$ cat config.mk
export PLATFORM = ihp-sg13g2
export DESIGN_NAME = pwm_capture
export DESIGN_NICKNAME = d
export VERILOG_FILES = /design/src/rtl/pwm_capture.sv
export SDC_FILE = /design/constraint.sdc
export NUM_CORES = 1
export LEC_CHECK = 0
export BUFFER_PORTS_ARGS = -buffer_cell sg13g2_buf_2
export CORE_ASPECT_RATIO = 2
export CORE_UTILIZATION = 52
export CTS_CLUSTER_SIZE = 7
export DETAILED_ROUTE_END_ITERATION = 12
export GPL_ROUTABILITY_DRIVEN = 1
export HOLD_SLACK_MARGIN = 0.05
export PLACE_DENSITY_LB_ADDON = 0.05
export SLEW_MARGIN = 10
export SYNTH_ARGS = -nofsm -noshare
export SYNTH_HDL_FRONTEND = slang
export SYNTH_SLANG_ARGS = --single-unit
$ cat constraint.sdc
create_clock -name clk -period 5.55 [get_ports clk]
set_input_delay 0.2775 -clock clk [delete_from_list [all_inputs] [get_ports clk]]
set_output_delay 0.2775 -clock clk [all_outputs]
set_load 0.03 [all_outputs]
$ cat src/rtl/pwm_capture.sv
// pwm_capture: measures period, high time and R-bit normalised duty of pwm_in; reports stuck inputs after TMO clocks.
// Optional 3-sample glitch filter after the synchroniser: define PWM_CAP_GLITCH_FILTER_EN.
module pwm_capture #(
  parameter int R   = 8,
  parameter int CW  = 32,
  parameter int TMO = 2500000
) (
  input  logic          clk,
  input  logic          rst,
  input  logic          pwm_in,
  output logic [CW-1:0] period,
  output logic [CW-1:0] high_time,
  output logic [R:0]    duty,
  output logic          valid,
  output logic          stalled,
  output logic          ovr
);

  localparam int IW  = $clog2(TMO + 1);
  localparam int DCW = $clog2(R + 2);

  localparam logic [1:0] ST_IDLE  = 2'd0;
  localparam logic [1:0] ST_HIGH  = 2'd1;
  localparam logic [1:0] ST_LOW   = 2'd2;
  localparam logic [1:0] ST_STALL = 2'd3;

  localparam logic [CW-1:0]  CNT_MAX   = {CW{1'b1}};
  localparam logic [IW-1:0]  IDLE_MAX  = IW'(TMO);
  localparam logic [DCW-1:0] DIV_LAST  = DCW'(R);
  localparam logic [R:0]     DUTY_FULL = {1'b1, {R{1'b0}}};

  // One restoring step: returns {quotient bit, new remainder}. The remainder
  // always stays below den, so the low CW bits of the difference are exact.
  function automatic logic [CW:0] div_step(input logic [CW-1:0] rem,
                                           input logic          bit_in,
                                           input logic [CW-1:0] den);
    logic [CW:0] trial;
    trial = {rem, bit_in};
    if (trial >= {1'b0, den}) begin
      div_step = {1'b1, trial[CW-1:0] - den};
    end else begin
      div_step = {1'b0, trial[CW-1:0]};
    end
  endfunction

  logic sync1_q, sync2_q;
  logic level_q, level_d;
  logic rise_q, rise_d, fall_q, fall_d;

`ifdef PWM_CAP_GLITCH_FILTER_EN
  logic hist1_q, hist2_q;

  // Filtered level follows the input only after three equal samples in a row.
  always_comb begin
    if (sync2_q && hist1_q && hist2_q) begin
      level_d = 1'b1;
    end else if (!sync2_q && !hist1_q && !hist2_q) begin
      level_d = 1'b0;
    end else begin
      level_d = level_q;
    end
  end

  // Sample history for the filter.
  always_ff @(posedge clk or negedge rst) begin
    if (!rst) begin
      hist1_q <= 1'b0;
      hist2_q <= 1'b0;
    end else begin
      hist1_q <= sync2_q;
      hist2_q <= hist1_q;
    end
  end
`else
  // Unfiltered: the synchronised sample is the level.
  always_comb begin
    level_d = sync2_q;
  end
`endif

  // Edge strobes derived from the level seen this cycle versus last cycle.
  always_comb begin
    rise_d = level_d & ~level_q;
    fall_d = ~level_d & level_q;
  end

  // Synchroniser, level and edge-strobe registers.
  always_ff @(posedge clk or negedge rst) begin
    if (!rst) begin
      sync1_q <= 1'b0;
      sync2_q <= 1'b0;
      level_q <= 1'b0;
      rise_q  <= 1'b0;
      fall_q  <= 1'b0;
    end else begin
      sync1_q <= pwm_in;
      sync2_q <= sync1_q;
      level_q <= level_d;
      rise_q  <= rise_d;
      fall_q  <= fall_d;
    end
  end

  logic [1:0]    state_q, state_d;
  logic [CW-1:0] cnt_q, cnt_d, hi_cnt_q, hi_cnt_d, cnt_inc_s;
  logic [IW-1:0] idle_q, idle_d;
  logic          stall_hit_s, done_per_s;

  // Measurement FSM: cnt_q equals the clocks elapsed since the last rise.
  always_comb begin
    state_d     = state_q;
    cnt_d       = cnt_q;
    hi_cnt_d    = hi_cnt_q;
    done_per_s  = 1'b0;
    cnt_inc_s   = (cnt_q == CNT_MAX) ? cnt_q : cnt_q + CW'(1);
    stall_hit_s = (state_q != ST_STALL) && !rise_q && (idle_q == IDLE_MAX);
    if (rise_q) begin
      idle_d = IW'(1);
    end else if (idle_q == IDLE_MAX) begin
      idle_d = idle_q;
    end else begin
      idle_d = idle_q + IW'(1);
    end
    if (stall_hit_s) begin
      state_d  = ST_STALL;
      cnt_d    = '0;
      hi_cnt_d = '0;
    end else begin
      case (state_q)
        ST_IDLE, ST_STALL: begin
          if (rise_q) begin
            state_d = ST_HIGH;
            cnt_d   = CW'(1);
          end else begin
            cnt_d    = '0;
            hi_cnt_d = '0;
          end
        end
        ST_HIGH: begin
          cnt_d = cnt_inc_s;
          if (fall_q) begin
            state_d  = ST_LOW;
            hi_cnt_d = cnt_q;
          end else begin
            state_d = ST_HIGH;
          end
        end
        ST_LOW: begin
          if (rise_q) begin
            state_d    = ST_HIGH;
            cnt_d      = CW'(1);
            done_per_s = 1'b1;
          end else begin
            cnt_d = cnt_inc_s;
          end
        end
        default: begin
          state_d = ST_IDLE;
          cnt_d   = '0;
        end
      endcase
    end
  end

  // FSM, counter and idle-timer registers.
  always_ff @(posedge clk or negedge rst) begin
    if (!rst) begin
      state_q  <= ST_IDLE;
      cnt_q    <= '0;
      hi_cnt_q <= '0;
      idle_q   <= '0;
    end else begin
      state_q  <= state_d;
      cnt_q    <= cnt_d;
      hi_cnt_q <= hi_cnt_d;
      idle_q   <= idle_d;
    end
  end

  logic           div_busy_q, div_busy_d, div_hold_q, div_hold_d;
  logic [DCW-1:0] div_cnt_q, div_cnt_d;
  logic [CW-1:0]  div_rem_q, div_rem_d, div_den_q, div_den_d;
  logic [CW-1:0]  div_per_q, div_per_d, div_hi_q, div_hi_d;
  logic [R:0]     div_num_q, div_num_d;
  logic [R-1:0]   div_quo_q, div_quo_d;
  logic [CW:0]    step_s;
  logic [R:0]     quo_next_s;
  logic           start_s, drop_s, div_done_s;

  // Divider: numerator high<<R; its upper part (high>>1) seeds the remainder
  // and the low R+1 bits are shifted in MSB first. The hold cycle after
  // completion keeps the minimum accepted period at R+3 clocks.
  always_comb begin
    div_busy_d = div_busy_q;
    div_hold_d = 1'b0;
    div_cnt_d  = div_cnt_q;
    div_rem_d  = div_rem_q;
    div_den_d  = div_den_q;
    div_num_d  = div_num_q;
    div_quo_d  = div_quo_q;
    div_per_d  = div_per_q;
    div_hi_d   = div_hi_q;
    div_done_s = 1'b0;
    start_s    = done_per_s && !div_busy_q && !div_hold_q;
    drop_s     = done_per_s && (div_busy_q || div_hold_q);
    step_s     = div_step(div_rem_q, div_num_q[R], div_den_q);
    quo_next_s = {div_quo_q, step_s[CW]};
    if (stall_hit_s) begin
      div_busy_d = 1'b0;
    end else if (start_s) begin
      div_busy_d = 1'b1;
      div_cnt_d  = '0;
      div_rem_d  = {1'b0, hi_cnt_q[CW-1:1]};
      div_num_d  = {hi_cnt_q[0], {R{1'b0}}};
      div_den_d  = cnt_q;
      div_quo_d  = '0;
      div_per_d  = cnt_q;
      div_hi_d   = hi_cnt_q;
    end else if (div_busy_q) begin
      div_rem_d = step_s[CW-1:0];
      div_num_d = {div_num_q[R-1:0], 1'b0};
      div_quo_d = quo_next_s[R-1:0];
      div_cnt_d = div_cnt_q + DCW'(1);
      if (div_cnt_q == DIV_LAST) begin
        div_busy_d = 1'b0;
        div_hold_d = 1'b1;
        div_done_s = 1'b1;
      end else begin
        div_busy_d = 1'b1;
      end
    end else begin
      div_busy_d = 1'b0;
    end
  end

  // Divider registers.
  always_ff @(posedge clk or negedge rst) begin
    if (!rst) begin
      div_busy_q <= 1'b0;
      div_hold_q <= 1'b0;
      div_cnt_q  <= '0;
      div_rem_q  <= '0;
      div_den_q  <= '0;
      div_num_q  <= '0;
      div_quo_q  <= '0;
      div_per_q  <= '0;
      div_hi_q   <= '0;
    end else begin
      div_busy_q <= div_busy_d;
      div_hold_q <= div_hold_d;
      div_cnt_q  <= div_cnt_d;
      div_rem_q  <= div_rem_d;
      div_den_q  <= div_den_d;
      div_num_q  <= div_num_d;
      div_quo_q  <= div_quo_d;
      div_per_q  <= div_per_d;
      div_hi_q   <= div_hi_d;
    end
  end

  logic [CW-1:0] period_q, period_d, high_time_q, high_time_d;
  logic [R:0]    duty_q, duty_d;
  logic          valid_q, valid_d, stalled_q, stalled_d, ovr_q, ovr_d;

  // Result selection: a stall report takes priority over a divider result.
  always_comb begin
    period_d    = period_q;
    high_time_d = high_time_q;
    duty_d      = duty_q;
    valid_d     = 1'b0;
    ovr_d       = drop_s;
    if (stall_hit_s) begin
      stalled_d = 1'b1;
    end else if (rise_q) begin
      stalled_d = 1'b0;
    end else begin
      stalled_d = stalled_q;
    end
    if (stall_hit_s) begin
      valid_d  = 1'b1;
      period_d = CW'(TMO);
      if (level_q) begin
        high_time_d = CW'(TMO);
        duty_d      = DUTY_FULL;
      end else begin
        high_time_d = '0;
        duty_d      = '0;
      end
    end else if (div_done_s) begin
      valid_d     = 1'b1;
      period_d    = div_per_q;
      high_time_d = div_hi_q;
      duty_d      = quo_next_s;
    end else begin
      valid_d = 1'b0;
    end
  end

  // Output registers.
  always_ff @(posedge clk or negedge rst) begin
    if (!rst) begin
      period_q    <= '0;
      high_time_q <= '0;
      duty_q      <= '0;
      valid_q     <= 1'b0;
      stalled_q   <= 1'b0;
      ovr_q       <= 1'b0;
    end else begin
      period_q    <= period_d;
      high_time_q <= high_time_d;
      duty_q      <= duty_d;
      valid_q     <= valid_d;
      stalled_q   <= stalled_d;
      ovr_q       <= ovr_d;
    end
  end

  assign period    = period_q;
  assign high_time = high_time_q;
  assign duty      = duty_q;
  assign valid     = valid_q;
  assign stalled   = stalled_q;
  assign ovr       = ovr_q;

endmodule

# Word level (Yosys, flattened, before mapping)
# Cells that the tools add are included.
# op_classes
magnitude_cmp	1
addsub	4
bitwise_logic	5
mux	47
reduce_logical	19
eq_ne	11
# ops
cell	n
$mux W32	12
$pmux W32 S3	1
$mux W22	3
$pmux W32 S2	1
$mux W9	5
$ge A33 B32 Y1	1
$mux W33	1
$add A32 B1 Y32 const B	1
$eq A32 B32 Y1 const B	1
$sub A32 B32 Y32	1
$add A22 B1 Y22 const B	1
$eq A22 B22 Y1 const B	1
$mux W1	16
$mux W8	2
$mux W4	2
$mux W2	3
$ne A3 B3 Y1 const B	2
$reduce_bool A2 Y1	3
$logic_and A1 B1 Y1	5
$add A4 B1 Y4 const B	1
$eq A2 B2 Y1 const B	2
$eq A4 B4 Y1 const B	1
$ne A2 B2 Y1 const B	2
$pmux W2 S2	1
other kinds (12)	18
# word_totals
reg_bits	288
in_bits	3
elab_cells	110
output_inout_bits	76

# Depth between registers and ports, before layout
# Gate-level depths: netlist (run 1).
# logic_depth
word_depth	10
ltp_mapped	18
depth_no_buf	12

# Worst setup path before layout (run 1)
# OpenSTA, ideal clock, no wires.
# synth_timing
path_kind	register to register
from	register cnt_q[0]
to	register cnt_q[30]
required_time_ns	5.428
path_stages_with_launch	16
setup_slack_ns	3.138
arrival_ns	2.290
synth_period_minus_slack_ns	2.412
path_buffers	3
setup_time_ns	0.122
cell_sequence	dfrbpq_1 buf_8 and4_2 nand4_1 nor4_2 and4_1 nand4_1 nor2_2 and4_1 and2_1 buf_8 and3_1 buf_8 and3_2 mux2_1 nor2b_2
# synth_via
elab_chain_len	5
word_cells_on_any_way	6
classes_between	add/sub: 1; eq/ne: 1; mux: 4
# synth_rtl
element	line_no	rtl
from (decl)	105	logic [CW-1:0] cnt_q, cnt_d, hi_cnt_q, hi_cnt_d, cnt_inc_s;
from (signal assigned)	174	cnt_q <= cnt_d;
$add A32 B1 Y32 or $eq A32 B32 Y1 (tied branches)	115	cnt_inc_s = (cnt_q == CNT_MAX) ? cnt_q : cnt_q + CW'(1);
$mux W32 (*)	115	
$mux W32	149	if (rise_q) begin
$pmux W32 S3 (*)	129	case (state_q)
$mux W32 (*)	124	if (stall_hit_s) begin
via cnt_d[30]	105	
# The timed path passes the listed nets; every way through them passes the cells marked *.
# A chain may end at the register's enable or synchronous reset.

# Worst setup path in the final report (run 1)
# layout_timing
from	register div_rem_q[6]
to	register div_rem_q[4]
# layout_via
elab_chain_len	4
# layout_rtl
element	line_no	rtl
from (decl)	182	logic [CW-1:0] div_rem_q, div_rem_d, div_den_q, div_den_d;
from (signal assigned)	252	div_rem_q <= div_rem_d;
$ge A33 B32 Y1	39	if (trial >= {1'b0, den}) begin
$mux W33	39	
$mux W32	219	end else if (div_busy_q) begin
$mux W32	210	end else if (start_s) begin
# Every way passes these cells. The select of a mux whose other input is x is not followed.

==> results of run 1 <==
## area by class of cell
cell class                 count  area [sq um]  area share (%)
inverter                      99           539            1.94
clock buffer                  49          2220            8.00
multi-input combinational    974          9530            34.3
timing repair buffer         224          1770            6.36
sequential                   280         13700            49.4
## logic make-up after synthesis
| group | Yosys count | synth area share [%] |
|---|---|---|
| simple gates | 504 | 17.3 |
| compound gates | 347 | 13.7 |
| flops | 280 | 55.3 |
| buf+inv | 225 | 6.26 |
| xor+xnor | 109 | 6.38 |
| mux | 14 | 1.02 |
## critical path, cell delays in order (launching register included)
cell and delay [ps]:
dfrbpq_1 250, nor2b_1 190, a221oi_1 100, a221oi_1 170
a22oi_1 200, a21o_1 150, a221oi_1 540, a221oi_1 320
o21ai_1 190, nand4_1 400, buf_1 250, buf_1 210
nor2_1 110, xnor2_1 110, o21ai_1 60
## state kept, by name (all words and copies together) (netlist names), 2 cells and up
register	flops
cnt_q	32
div_hi_q	32
div_per_q	32
div_rem_q	32
hi_cnt_q	32
high_time	32
period	32
idle_q	22
duty	9
div_quo_q	8
div_cnt_q	4
state_q	2
## synthesized netlist by cell type
cell type,count
nor2b_2,1
and4_1,10
inv_1,99
xnor2_1,88
nand3_1,99
or3_1,2
a221oi_1,25
nor2_2,1
buf_2,14
buf_8,4
a21o_1,16
and4_2,1
buf_1,107
o21ai_1,213
and3_1,6
nand2b_1,31
nand2_1,172
dfrbpq_1,280
a22oi_1,34
and3_2,1
buf_4,1
or4_1,3
mux2_1,14
and2_1,16
nor4_1,17
nand3b_1,3
nor3_1,14
nor2b_1,19
nor4_2,1
nor2_1,89
xor2_1,21
nand4_1,11
a21oi_1,59
or2_1,7
## power groups by stage
stage	clock network (mW)	registers (mW)	logic, mW
floorplan	0	3.15	0.877
global placement	0	3.20	1.12
detailed placement	0	3.21	1.13
CTS	1.91	3.19	1.14
global route	1.99	3.21	1.27
finish	1.89	3.19	1.14
## stage by stage
stage	total power [mW]	hold slack (ps)	instances	instance area, sq um
after CTS	6.24	71.4	1626	27800
after detailed placement	4.34	188	1577	25600
after global placement	4.32	190	1577	25600
after floorplan	4.03	184	1479	24800
after global routing	6.47	63.1	1626	27800
final	6.22	103	1626	27800
## worst min-delay path by stage
stage                      startpoint                 to
floorplan           sync1_q$_DFF_PN0_  level_d$_DFF_PN0_
global placement    sync1_q$_DFF_PN0_  level_d$_DFF_PN0_
detailed placement  sync1_q$_DFF_PN0_  level_d$_DFF_PN0_
CTS                            pwm_in  sync1_q$_DFF_PN0_
global route                   pwm_in  sync1_q$_DFF_PN0_
finish                         pwm_in  sync1_q$_DFF_PN0_
## metal layers
metal,track usage (%),up-vias
Metal1,-,5539
Metal2,27.8,4953
Metal3,13.1,242
Metal4,0.499,2
Metal5,0,-
==> results.json, run 1 <==
{
  "fin_crit_ps": 3410,
  "critPathRequiredTime_ps": 5690,
  "vdd_drop_max_uv": 3040,
  "syn-cell-area_sq_um": 24800,
  "r2r-end": "div_rem_q[4]$_DFFE_PN0P_",
  "htree_levels": 3,
  "n_antenna_cell": 0,
  "cts_tree": "built",
  "switchingPower_mw": 1.47,
  "syn_to_final_growth_pct": 12.0,
  "slew_headroom_pct": 73.7,
  "gr-usage-all-layers_pct": 9.92,
  "worst_clock_skew_ps": 6.31,
  "grt_pass1_vias": 10700,
  "cp-start-kind": "flop",
  "n_tap_cell": 0,
  "nFillCells": 2465,
  "syn_area_per_cell_sq_um": 16.8,
  "seqPwrFrac_pct": 51.2,
  "dr_wl_metal3_microns": 18200,
  "drcViolationCount": 0,
  "critPathKind": "reg2reg",
  "reg2reg_depth": 14,
  "clock.fmax_mhz": 294,
  "power_leakage_nw": 1380,
  "hold_violations": 0,
  "fp-row-count": 81,
  "r2r_setup_slack_ps": 2140,
  "synth_seq_cells": 280,
  "root_buffer": "buf_16",
  "dieWidth_microns": 189,
  "cts.clk_slew.worst_paths_ps": 20,
  "detail-route-antenna-nets": 0,
  "totalWireLength_microns": 47700,
  "yosysTopAreaCell": "dfrbpq_1",
  "swShare_pct": 23.7,
  "final_core_util_pct": 58.9,
  "ys_top_cells_by_area": "dfrbpq_1 55%, o21ai_1 7.8%, xnor2_1 5.2%, nand2_1 5.0%, nand3_1 3.6%",
  "layout_commonest_cell": "dfrbpq_1",
  "die_h_microns": 344,
  "min_path_type": "in2reg",
  "endpoint_kind": "flop",
  "clkSinkCount": 280,
  "power_density_nw_per_um2": 224,
  "topRoutingLayerUsed": "Metal5",
  "yosysWarnings": 1,
  "tns_ps": 0,
  "syn-num-nets": 1482,
  "first_pass_iters": 5,
  "tightest_slew_ps": 659,
  "min_delay_path_depth": 1,
  "min_period_over_period_pct": 61.4,
  "wl_metal4_microns": 2030,
  "layout-drive-gt1-share_pct": 8.12,
  "drtIter0Drc": 641,
  "synth_top_area_share_pct": 55.3,
  "grt-ovfl-total": 0,
  "portBuffers": 78,
  "cts_resized": 0,
  "r2r_start": "div_rem_q[6]$_DFFE_PN0P_",
  "setup_viol": 0,
  "design.die.area_sq_um": 65100,
  "antenna_found_initial": 0,
  "hold_buffers": 0,
  "path_max_fanout": 8,
  "clk_latency_ps": 270,
  "core_sq_um": 47200,
  "ioPinCount": 79,
  "wire_per_inst_microns": 29.3,
  "maxCapViolations": 0,
  "final_nets": 1631,
  "grt_max_degree": 9,
  "hpwlAfterDp_microns": 37200,
  "clockBufferDepth": 3,
  "arrival_ps": 3550,
  "synth_cells": 1479,
  "globalplace.congestion": 0.469,
  "dr_total_vias": 10700,
  "start_util_pct": 52.6,
  "wl_metal2_microns": 27500,
  "grt_pass1_wl_microns": 74700,
  "pwr-share-comb_pct": 18.3,
  "cp-endpoint": "div_rem_q[4]$_DFFE_PN0P_",
  "vias_per_cell": 6.60,
  "drv_fanout": 0,
  "rsz0062_at_grt": "false",
  "setup_ws_ps": 2140,
  "status": "completed",
  "startpoint": "div_rem_q[6]$_DFFE_PN0P_",
  "cts_made_buffers": 49,
  "internal_power_mw": 4.75,
  "slew_violations": 0,
  "mostFrequentLayoutCells": "280 x dfrbpq_1, 213 x o21ai_1, 172 x nand2_1",
  "pre_cts_slack_ps": 2190,
  "postCtsSetupRepairBufs": 0,
  "clkPwrFrac_pct": 30.5,
  "synth_cell_types": 34,
  "yosysSeqAreaShare_pct": 55.3
}
Power figures use the tool's default switching activity.
==> run 2, diff against run 1 <==
Clock period 5.55 ns to 3.2 ns, I/O delays scaled along.
==> run 2 against run 1 <==
Against the previous run:
- routed wire length grew 1.0%
- sequential power is 73% higher
- core utilization is 0.27 points higher
- critical path depth did not move
- non-clock buffer count grew 16
- clock skew down 1.7 ps
- setup slack worse by 1700 ps
- power rose by 74%
- clock-buffer cell count unchanged
- cell count up 0.98%
- global-route usage about the same
- final area is 0.46% higher
==> results.json, run 2 (synthesis gave the netlist of run 1 again) <==
{
  "tns_ps": 0,
  "fin_crit_ps": 2800,
  "grt_max_degree": 9,
  "totalWireLength_microns": 48200,
  "critPathRequiredTime_ps": 3340,
  "gr-usage-all-layers_pct": 9.97,
  "slew_violations": 0,
  "hp-start": "sync1_q$_DFF_PN0_",
  "antenna_found_initial": 0,
  "start_util_pct": 52.6,
  "hpwlAfterDp_microns": 37300,
  "clk_latency_ps": 270,
  "reg2reg_depth": 14,
  "vdd_drop_max_uv": 8680,
  "dieWidth_microns": 189,
  "setup_ws_ps": 399,
  "drtIter0Drc": 589,
  "drcViolationCount": 0,
  "cts_tree": "built",
  "layout-drive-gt1-share_pct": 8.16,
  "fin_cells": 1642,
  "dr_total_vias": 10800,
  "clkSinkCount": 280,
  "cts.clk_slew.worst_paths_ps": 20,
  "power_density_nw_per_um2": 388,
  "core_sq_um": 47200,
  "postLayoutCellArea_sq_um": 27900,
  "hold_violations": 0,
  "critPathKind": "reg2reg",
  "holdPathEnd": "level_d$_DFF_PN0_",
  "worst_hold_slack_ps": 196,
  "drv_fanout": 0,
  "place_area_sq_um": 25700,
  "cts_made_buffers": 49,
  "grt_pass1_vias": 10700,
  "maxCapViolations": 0,
  "setup_viol": 0,
  "layout_commonest_cell": "dfrbpq_1",
  "min_path_type": "reg2reg",
  "clockBufferDepth": 3,
  "design.die.area_sq_um": 65100,
  "globalplace.congestion": 0.469,
  "rsz0062_at_grt": "false",
  "min_delay_path_depth": 0,
  "cts_resized": 0,
  "ioPinCount": 79,
  "fp-row-count": 81,
  "status": "completed",
  "tightest_slew_ps": 714,
  "htree_levels": 3,
  "r2r_start": "div_rem_q[6]$_DFFE_PN0P_",
  "first_pass_iters": 4,
  "slew_headroom_pct": 71.5,
  "n_tap_cell": 0,
  "cp-start-kind": "flop",
  "r2r-end": "div_rem_q[11]$_DFFE_PN0P_",
  "place_inst": 1592,
  "syn_to_final_growth_pct": 12.5,
  "detail-route-antenna-nets": 0,
  "endpoint_kind": "flop",
  "final_core_util_pct": 59.1,
  "grt-ovfl-total": 0,
  "power_leakage_nw": 1370,
  "clock.fmax_mhz": 357,
  "arrival_ps": 2940,
  "pre_cts_slack_ps": 409,
  "n_antenna_cell": 0,
  "wire_per_inst_microns": 29.4,
  "mostFrequentLayoutCells": "280 x dfrbpq_1, 213 x o21ai_1, 172 x nand2_1",
  "r2r_setup_slack_ps": 400,
  "die_h_microns": 344,
  "portBuffers": 78,
  "min_period_over_period_pct": 87.5,
  "p_total_mw": 10.8,
  "worst_clock_skew_ps": 4.60,
  "final_nets": 1647,
  "path_max_fanout": 8,
  "root_buffer": "buf_16",
  "vias_per_cell": 6.57,
  "grt_pass1_wl_microns": 74900
}
run 2: final cells by class:
type | instances | area [sq um]
inverters | 99 | 539
repair buffers | 240 | 1900
clock buffers | 49 | 2220
fillers | 2469 | 19300
multi-input cells | 974 | 9530
flip-flops and latches | 280 | 13700
run 2: worst max path at each step:
stage,start,to,slack [ps],depth (start not counted)
after floorplan,cnt_q[0]$_DFF_PN0_,cnt_q[30]$_DFF_PN0_,790,15
after CTS,div_per_q[5]$_DFFE_PN0P_,div_rem_q[11]$_DFFE_PN0P_,400,14
after detailed placement,div_per_q[5]$_DFFE_PN0P_,div_rem_q[11]$_DFFE_PN0P_,410,14
after global placement,div_per_q[5]$_DFFE_PN0P_,div_rem_q[11]$_DFFE_PN0P_,470,14
after global routing,div_rem_q[6]$_DFFE_PN0P_,div_rem_q[11]$_DFFE_PN0P_,130,14
final,div_rem_q[6]$_DFFE_PN0P_,div_rem_q[11]$_DFFE_PN0P_,400,14
run 2: power by group:
part / internal [mW] / switching [mW]
clock: 2.23 / 1.08
combinational: 0.739 / 1.24
sequential: 5.28 / 0.249
total: 8.25 / 2.57
run 2: what timing repair did:
item                                   CTS  global route
setup buffers                            0             0
endpoints found under the hold margin    1             0
hold buffers                             1             0
run 2: worst max-delay path, stage by stage, from the launching register on:
cell and delay [ps]:
dfrbpq_1 240, nor2b_1 180, a221oi_1 110, a221oi_1 170
a22oi_1 200, a21o_1 150, a221oi_1 340, a221oi_1 250
o21ai_1 180, nand4_1 150, buf_1 180, buf_1 200
nand2b_1 130, xnor2_1 100, o21ai_1 80
run 2: metal layers:
| metal | track usage, % | part of all wire (%) | wire length (microns) |
|---|---|---|---|
| Metal4 | 0.396 | 3.7 | 1770 |
| Metal3 | 13.1 | 38 | 18400 |
| Metal5 | 0 | 0.031 | 15 |
| Metal2 | 28.1 | 58 | 28100 |
==> run 3, diff against run 2 <==
Settings changed: GPL_TIMING_DRIVEN set to 1.
Clock period 3.2 ns to 3.1 ns, I/O delays scaled along.
==> run 3 against run 2 <==
Against the previous run:
- combinational power grew 4%
- register-to-register slack worse by 70 ps
- first-iteration DRC count grew 12%
- flip-flop and latch count did not move
- final area is essentially flat
- via count down 0.37%
- clock-buffer cell count unchanged
- critical endpoint is now div_rem_q[18]$_DFFE_PN0P_
- largest cell class unchanged
- highest routed layer is now Metal4
==> results.json, run 3 (synthesis gave the netlist of run 1 again) <==
{
  "status": "completed",
  "totalWireLength_microns": 48800,
  "htree_levels": 3,
  "dr_total_vias": 10700,
  "portBuffers": 78,
  "fin_cells": 1636,
  "fp-row-count": 81,
  "drv_fanout": 0,
  "critPathRequiredTime_ps": 3250,
  "grt_max_degree": 9,
  "die_h_microns": 344,
  "slew_headroom_pct": 80.1,
  "crit_chain": "nor2b_1, a221oi_1, a221oi_1, a22oi_1, a21o_1, a221oi_1, a221oi_1, o21ai_1, nand4_1, buf_1, buf_2, nor2_1, xnor2_1, o21ai_1",
  "design.die.area_sq_um": 65100,
  "core_sq_um": 47200,
  "clkSinkCount": 280,
  "cp-start-kind": "flop",
  "vdd_drop_max_uv": 5300,
  "mostFrequentLayoutCells": "280 x dfrbpq_1, 213 x o21ai_1, 172 x nand2_1",
  "crit_path_max_incr_delay_ps": 300,
  "cp_common_cell": "a221oi_1",
  "grt_pass1_wl_microns": 75800,
  "gr-usage-all-layers_pct": 10.1,
  "first_pass_iters": 4,
  "vias_per_cell": 6.57,
  "rsz0062_at_grt": "false",
  "layout_commonest_cell": "dfrbpq_1",
  "grt_pass1_vias": 10600,
  "slowest_stage": "a221oi_1",
  "dieWidth_microns": 189,
  "layout-drive-gt1-share_pct": 8.68,
  "globalplace.congestion": 0.468,
  "p_total_mw": 11.2,
  "min_path_type": "reg2reg",
  "cts.clk_slew.worst_paths_ps": 20,
  "power_density_nw_per_um2": 400,
  "cts_made_buffers": 49,
  "final_nets": 1641,
  "path_buf_inv": 2,
  "power_leakage_nw": 1360,
  "slew_violations": 0,
  "antenna_found_initial": 0,
  "drcViolationCount": 0,
  "n_antenna_cell": 0,
  "wire_per_inst_microns": 29.9,
  "clockBufferDepth": 3,
  "cts_tree": "built",
  "drtIter0Drc": 662,
  "worst_clock_skew_ps": 8.21,
  "arrival_ps": 2920,
  "clock.fmax_mhz": 361,
  "hold_violations": 0,
  "min_period_over_period_pct": 89.3,
  "tightest_slew_ps": 498,
  "postCtsSetupRepairBufs": 0,
  "cts_resized": 0,
  "syn_to_final_growth_pct": 12.5,
  "ioPinCount": 79,
  "critPathKind": "reg2reg",
  "maxCapViolations": 0,
  "path_max_fanout": 8,
  "worst_hold_slack_ps": 200,
  "setup_viol": 0,
  "tns_ps": 0,
  "place_inst": 1586,
  "detail-route-antenna-nets": 0,
  "cp_top_family": "compound AO/OA/AOI/OAI gates",
  "endpoint_kind": "flop",
  "clk_latency_ps": 270,
  "grt-ovfl-total": 0,
  "n_tap_cell": 0,
  "start_util_pct": 52.6,
  "hpwlAfterDp_microns": 37900,
  "fin_crit_ps": 2770,
  "root_buffer": "buf_16"
}
-- run 3: layout make-up --
cell class / instances / area, sq um
flip-flops and latches: 280 / 13700
fillers: 2520 / 19300
clock buffers: 49 / 2220
repair buffers: 234 / 1900
multi-input cells: 974 / 9530
inverters: 99 / 539
-- run 3: through the flow --
stage	utilization (%)	cell area [sq um]	worst slack, ps
detailed placement	54.4	25700	393
global placement	54.4	25700	453
global route	59.2	27900	119
finish	59.2	27900	331
floorplan	-	24800	688
CTS	59.2	27900	381
-- run 3: path summary, 6_finish.rpt --
check | from | depth (start not counted) | endpoint | slack (ps)
worst max-delay path | div_rem_q[6]$_DFFE_PN0P_ | 14 | div_rem_q[18]$_DFFE_PN0P_ | 330
worst min-delay path | sync1_q$_DFF_PN0_ | 0 | level_d$_DFF_PN0_ | 200
worst max register to register | div_rem_q[6]$_DFFE_PN0P_ | 14 | div_rem_q[18]$_DFFE_PN0P_ | 330
worst min register to register | sync1_q$_DFF_PN0_ | 0 | level_d$_DFF_PN0_ | 200
max in group asynchronous | rst | 5 | high_time[2]$_DFFE_PN0P_ | 1890
min in group asynchronous | rst | 2 | div_per_q[20]$_DFFE_PN0P_ | 300
-- run 3: where the power goes --
part | internal, mW | total, mW | switching, mW
clock network | 2.30 | 3.40 | 1.11
logic | 0.767 | 2.05 | 1.28
registers | 5.45 | 5.71 | 0.255
-- run 3: routing by layer --
layer | share of wire, % | GRT usage (%) | wire (microns)
Metal5 | 0 | 0 | 0
Metal4 | 3.7 | 0.246 | 1810
Metal3 | 38 | 13.0 | 18300
Metal2 | 59 | 29.1 | 28700
-- run 3: timing repair --
item	CTS	global route
hold buffers	1	0
hold endpoints to repair	1	0
setup endpoints to repair	0	0
